$ cat config.mk
export PLATFORM = ihp-sg13g2
export DESIGN_NAME = multi_debouncer
export DESIGN_NICKNAME = d
export VERILOG_FILES = /design/src/rtl/multi_debouncer.sv
export SDC_FILE = /design/constraint.sdc
export NUM_CORES = 1
export LEC_CHECK = 0
export BUFFER_PORTS_ARGS = -buffer_cell sg13g2_buf_4
export CAP_MARGIN = 30
export CORE_MARGIN = 17
export CORE_UTILIZATION = 60
export DETAILED_ROUTE_END_ITERATION = 8
export HOLD_SLACK_MARGIN = 0.06
export PLACE_DENSITY_LB_ADDON = 0.2
export SLEW_MARGIN = 20
export SYNTH_ARGS = -nofsm -noshare
export SYNTH_HDL_FRONTEND = slang
export SYNTH_SLANG_ARGS = --single-unit
$ cat constraint.sdc
create_clock -name clk -period 1.5 [get_ports clk]
set_input_delay 0 -clock clk [delete_from_list [all_inputs] [get_ports clk]]
set_output_delay 0 -clock clk [all_outputs]
set_load 0.01 [all_outputs]
$ cat src/rtl/multi_debouncer.sv
// Multi-channel push-button debouncer.
// Each channel has a 2-flop synchronizer, a 4-state filter FSM and a window counter.
// EARLY=0 accepts a level only after it has been stable for the whole window.
// EARLY=1 follows the first edge at once and then ignores the input for the window.
module multi_debouncer #(
    parameter int CHANNELS     = 4,
    parameter int DELAY_CYCLES = 1_000_000,
    parameter bit EARLY        = 1'b0
) (
    input  logic                clk,
    input  logic                reset,
    input  logic [CHANNELS-1:0] din,
    output logic [CHANNELS-1:0] deb,
    output logic [CHANNELS-1:0] rise,
    output logic [CHANNELS-1:0] fall
);

    localparam int CW = (DELAY_CYCLES > 1) ? $clog2(DELAY_CYCLES) : 1;
    localparam logic [CW-1:0] DONE_VAL = CW'(DELAY_CYCLES - 1);

    typedef enum logic [1:0] {
        IDLE  = 2'd0,
        WAIT1 = 2'd1,
        ONE   = 2'd2,
        WAIT0 = 2'd3
    } state_t;

    logic [CHANNELS-1:0] sync1_q, sync2_q;
    state_t              state_q [CHANNELS];
    state_t              state_d [CHANNELS];
    logic [CW-1:0]       cnt_q   [CHANNELS];
    logic [CW-1:0]       cnt_d   [CHANNELS];
    logic [CHANNELS-1:0] deb_q, deb_d;
    logic [CHANNELS-1:0] rise_q, rise_d;
    logic [CHANNELS-1:0] fall_q, fall_d;

    // Two-flop synchronizer bringing the asynchronous inputs into the clk domain.
    always_ff @(posedge clk) begin
        if (reset) begin
            sync1_q <= '0;
            sync2_q <= '0;
        end else begin
            sync1_q <= din;
            sync2_q <= sync1_q;
        end
    end

    // Per-channel next state, window counter and registered output values.
    always_comb begin
        for (int unsigned ch = 0; ch < CHANNELS; ch++) begin
            state_d[ch] = state_q[ch];
            cnt_d[ch]   = '0;
            deb_d[ch]   = 1'b0;
            rise_d[ch]  = 1'b0;
            fall_d[ch]  = 1'b0;

            case (state_q[ch])
                IDLE: begin
                    if (sync2_q[ch]) state_d[ch] = WAIT1;
                end
                WAIT1: begin
                    if (!EARLY && !sync2_q[ch])         state_d[ch] = IDLE;
                    else if (cnt_q[ch] == DONE_VAL)     state_d[ch] = ONE;
                end
                ONE: begin
                    if (!sync2_q[ch]) state_d[ch] = WAIT0;
                end
                WAIT0: begin
                    if (!EARLY && sync2_q[ch])          state_d[ch] = ONE;
                    else if (cnt_q[ch] == DONE_VAL)     state_d[ch] = IDLE;
                end
                default: state_d[ch] = IDLE;
            endcase

            // Counter runs only while staying in the same WAIT state; any entry restarts it at 0.
            if ((state_q[ch] == WAIT1 && state_d[ch] == WAIT1) ||
                (state_q[ch] == WAIT0 && state_d[ch] == WAIT0)) begin
                cnt_d[ch] = cnt_q[ch] + 1'b1;
            end

            // Debounced level is decoded from the next state so it is registered alongside it.
            if (EARLY) deb_d[ch] = (state_d[ch] == WAIT1) || (state_d[ch] == ONE);
            else       deb_d[ch] = (state_d[ch] == ONE)   || (state_d[ch] == WAIT0);

            rise_d[ch] = deb_d[ch] & ~deb_q[ch];
            fall_d[ch] = ~deb_d[ch] & deb_q[ch];
        end
    end

    // State, counter and output registers; reset clears everything without a fall pulse.
    always_ff @(posedge clk) begin
        if (reset) begin
            for (int unsigned ch = 0; ch < CHANNELS; ch++) begin
                state_q[ch] <= IDLE;
                cnt_q[ch]   <= '0;
            end
            deb_q  <= '0;
            rise_q <= '0;
            fall_q <= '0;
        end else begin
            for (int unsigned ch = 0; ch < CHANNELS; ch++) begin
                state_q[ch] <= state_d[ch];
                cnt_q[ch]   <= cnt_d[ch];
            end
            deb_q  <= deb_d;
            rise_q <= rise_d;
            fall_q <= fall_d;
        end
    end

    assign deb  = deb_q;
    assign rise = rise_q;
    assign fall = fall_q;

endmodule

# Word level (Yosys, flattened, before mapping)
# Memory sizes are Yosys's and may differ from the RTL's.
# Index checks and enable logic that the tools add are counted.
dict set report classes {
  n_eq_ne 28
  n_reduce_logical 20
  n_addsub 4
  n_mux 43
  n_bitwise 24
}
# cell count
set op_table {}
lappend op_table {{20-bit two-way mux} 8}
lappend op_table {{20-bit by 1-bit adder with 20-bit output, second input constant} 4}
lappend op_table {{20-bit == test, second input constant} 4}
lappend op_table {{2-bit two-way mux} 28}
lappend op_table {{2-bit == test, second input constant} 16}
lappend op_table {{2-bit one-hot mux with 4 select lines} 4}
lappend op_table {{2-bit by 1-bit == test with 1-bit output, second input constant} 8}
lappend op_table {{1-bit AND} 8}
lappend op_table {{1-bit logical AND} 8}
lappend op_table {{2-bit zero test} 4}
lappend op_table {{1-bit logical OR} 8}
lappend op_table {{1-bit inverter} 8}
lappend op_table {{1-bit bitwise OR} 8}
lappend op_table {{1-bit two-way mux} 3}
dict set report word_totals {
  memories 2
  ramBits 88
  wordCells 126
  reg_bits 20
  output_inout_bits 12
}
# name words word_bits rd rd_clocked_by_memory_dff write_ports line
set mem_list {}
lappend mem_list {cnt_q 4 20 4 0 4 31} ;# logic [CW-1:0] cnt_q [CHANNELS];
lappend mem_list {state_q 4 2 4 0 4 29} ;# state_t state_q [CHANNELS];

# Depth between registers and ports, before layout
dict set report depth {
  depth_word 9
  depth_mapped 8
  ltp_nobuf 4
}

# Worst setup path before layout
# OpenSTA, ideal clock, no wires.
dict set report synth_path {
  path_type {register to register}
  startpoint {memory cnt_q[0][0] in the netlist's numbering}
  endpoint {memory cnt_q[0][18] in the netlist's numbering}
  arrival_time_ns 1.019
  setup_time_ns 0.139
  path_slack_ns 0.342
  path_stages_with_launch 7
  synth_period_minus_slack_ns 1.158
  cell_sequence {dfrbpq_1 > buf_8 > nand4_1 > buf_2 > nor4_2 > mux2_1 > nor4_1}
}
# item line
set synth_rtl {}
lappend synth_rtl {{start, declared} 31}

==> impl_metrics.env <==
export IMPL_dieArea_um2=26200
export IMPL_fin_crit_sh=0.883
export IMPL_tightest_slew_ns=0.285
export IMPL_ys_seq_area_frac=0.518
export IMPL_yosys_top_cells_area="dfrbpq_1 52%, nor3_1 6.3%, xnor2_1 5.3%"
export IMPL_p_switching_uw=696
export IMPL_cp_arrival_ns=1.52
export IMPL_setup_viol=0
export IMPL_firstDrtPassIters=5
export IMPL_fin_crit_ns=1.32
export IMPL_dp_hpwl_um=10000
export IMPL_syn_area_um2=9830
export IMPL_viasPerCell=5.86
export IMPL_drv_fanout=1
export IMPL_synthFlopType="dfrbpq_1"
export IMPL_hold_end="fall[2]"
export IMPL_pwr_share_clk=0.277
export IMPL_crit_type="flip-flop to flip-flop"
export IMPL_antenna_left=0
export IMPL_synthTopCellsByCount="104 x dfrbpq_1, 68 x nor3_1, 36 x xnor2_1"
export IMPL_clockRootBuffer="buf_4"
export IMPL_grtUsageTotal=0.0748
export IMPL_area_delta_synth_final_pct=13.7
export IMPL_cts_tree="built"
export IMPL_post_place_ws_ns=0.158
export IMPL_pwr_share_seq=0.709
export IMPL_synth_avg_cell_area_um2=17.8
export IMPL_p_sw_frac=0.131
export IMPL_grt_start_max_net_pins=17
export IMPL_status="finished, violations left"
export IMPL_cts_buffer_depth=2
export IMPL_fill_cells=725
export IMPL_slew_headroom=0.886
export IMPL_worst_path_dominant_cell_family="simple AND/OR/NAND/NOR gates"
export IMPL_final_nets=693
export IMPL_vias=4064
export IMPL_violations="fanout limit"
export IMPL_h_tree_depth=4
export IMPL_setup_ws_ns=0.176
export IMPL_reg2reg_depth=5
export IMPL_power_density_nw_per_um2=475
export IMPL_synth_top_area_share=0.518
export IMPL_r2r_start="cnt_q[1][0]"
export IMPL_crit_chain="and4_1 > nand4_1 > buf_1 > or3_1 > a221oi_1"
export IMPL_drc_errors=0
export IMPL_cp_max_fo=8
export IMPL_drv_slew=0
export IMPL_r2r_slack_ns=0.18
export IMPL_hold_depth=3
export IMPL_worstReg2RegEnd="cnt_q[1][19]"
export IMPL_synth_seq_cells=104
export IMPL_ir_worst_vdd_v=0.00583
export IMPL_antenna_found_initial=0
export IMPL_num_tap_cells=0
export IMPL_grt_pass1_vias=4062
export IMPL_antenna_cells=0
export IMPL_slowest_delay_ns=0.26
export IMPL_synth_largest_area_cell="dfrbpq_1"
export IMPL_max_freq_mhz=755
export IMPL_grt_pass1_wl_um=23300
export IMPL_totalWireLength_um=13400
export IMPL_drt_iter0_drc=328
export IMPL_clk_latency_ns=0.33
export IMPL_p_leak_nw=349
export IMPL_worst_path_buf_inv=1
export IMPL_initial_core_util=0.617
export IMPL_cap_violations=0
export IMPL_routabilityCongestion=0.463
export IMPL_slowest_stage="and4_1"
export IMPL_crit_required_ns=1.69
export IMPL_intPower_mw=4.61
export IMPL_rsz0062_at_grt="false"
export IMPL_fin_skew_ns=0.00261
export IMPL_die_x_um=162
export IMPL_routedWlPerCell_um=19.3
export IMPL_startpoint_type="flip-flop"
export IMPL_clk_pin_slew_ns=0.04
export IMPL_std_cell_rows=33
export IMPL_cts_made_buffers=17
export IMPL_drive_above_1_share=0.0649
export IMPL_grt_overflow=0
export IMPL_end_kind="flip-flop"
export IMPL_cts_resized=0
export IMPL_post_synth_top_count_cell="dfrbpq_1"
export IMPL_hold_viol_final=0
export IMPL_core_area_um2=15900
export IMPL_synth_cell_type_count=34
export IMPL_die_h_um=162
export IMPL_hp_start="reset"
export IMPL_ys_warn_count=1
export IMPL_numClockSinks=104
export IMPL_ios=18
export IMPL_fin_tns_setup_ns=0
export IMPL_pwr_share_comb=0.014
export IMPL_syn_instance_count=552
export IMPL_portBuffers=17
export IMPL_worstHoldPathType="input pin to flip-flop"
## power by group through the flow
stage	clock network (mW)	registers (mW)	logic (mW)
after floorplan	0	3.80	0.0446
after global placement	0	3.80	0.0562
after detailed placement	0	3.81	0.0572
after CTS	1.51	3.76	0.0720
after global routing	1.62	3.76	0.0876
final	1.47	3.76	0.0766
## tightest hold or removal path: stages
cell and delay [ns]:
dlygate4sd3_1 0.35, buf_4 0.11, nor3_1 0.04
## how the worst max path moves through the flow
stage | start | end | slack, ns | depth (start not counted)
after floorplan | cnt_q[0][0] | cnt_q[0][18] | 0.34 | 6
after global placement | cnt_q[1][0] | cnt_q[1][14] | 0.25 | 5
after detailed placement | cnt_q[1][0] | cnt_q[1][12] | 0.16 | 5
after CTS | cnt_q[3][0] | cnt_q[3][17] | 0.14 | 4
after global routing | cnt_q[3][0] | cnt_q[3][16] | 0.06 | 5
final | cnt_q[1][0] | cnt_q[1][19] | 0.18 | 5
## stage by stage
step	total power, mW	instance area [um^2]	instances	hold WS [ns]	utilization
detailed placement	3.86	10600	657	0.155	0.664
floorplan	3.85	10600	655	0.0901	-
global route	5.46	11200	693	0.177	0.702
finish	5.31	11200	693	0.203	0.702
global placement	3.86	10600	657	0.155	0.664
CTS	5.35	11200	691	0.185	0.701
## registers in the layout, summed over array words and instances, names as in the netlist
name / count
cnt_q: 80
rise: 4
state_q: 4
fall: 4
sync2_q: 4
deb: 4
sync1_q: 4
## logic make-up (layout without fill, tap and decap cells)
logic type / count (synthesis) / count (layout) / synth area share
compound gates: 40 / 40 / 0.0467
xor+xnor: 55 / 55 / 0.0812
buf+inv: 67 / 105 / 0.0613
flops: 104 / 104 / 0.518
mux: 7 / 7 / 0.0129
other cells: 1 / 104 / 0.000738
simple gates: 278 / 278 / 0.279
## metal layers
metal | track usage | wire (um) | vias to the layer above
Metal1 | - | - | 2183
Metal2 | 0.208 | 7460 | 1730
Metal3 | 0.101 | 5180 | 149
Metal5 | 0 | 1 | -
Metal4 | 0.00313 | 752 | 2
## final cells by class
class	instances	area (um^2)	share of cell area
inverters	16	87.1	0.00779
flip-flops and latches	104	5090	0.456
repair buffers	64	684	0.0612
clock buffers	17	392	0.0350
clock inverters	8	43.5	0.00389
multi-input cells	380	4130	0.369
tie cells	104	755	0.0675
## cell usage in the layout, fill, tap and decap left out
master,count
tiehi,104
a221oi_1,17
inv_1,24
nand2_1,21
nor2_2,2
and2_1,16
dfrbpq_1,104
nor2b_1,21
nor4_2,4
o21ai_1,15
nor4_1,17
nand3b_1,4
nor3_1,68
or2_1,7
xor2_1,19
a21oi_1,7
or3_1,12
nand3_1,18
buf_1,36
a21o_1,1
xnor2_1,36
nand4_1,25
buf_4,20
nand2_2,1
or4_1,2
nor3_2,1
and3_1,12
buf_8,16
mux2_1,7
and4_1,9
and3_2,1
nor2_1,25
dlygate4sd3_1,9
nand2b_1,12
## what timing repair did
item / in CTS / in global routing
endpoints found under the setup margin: 0 / 1
setup buffers: 0 / 2
hold endpoints to repair: 20 / 0
hold buffers: 9 / 0
(Power assumes the default switching activity.)
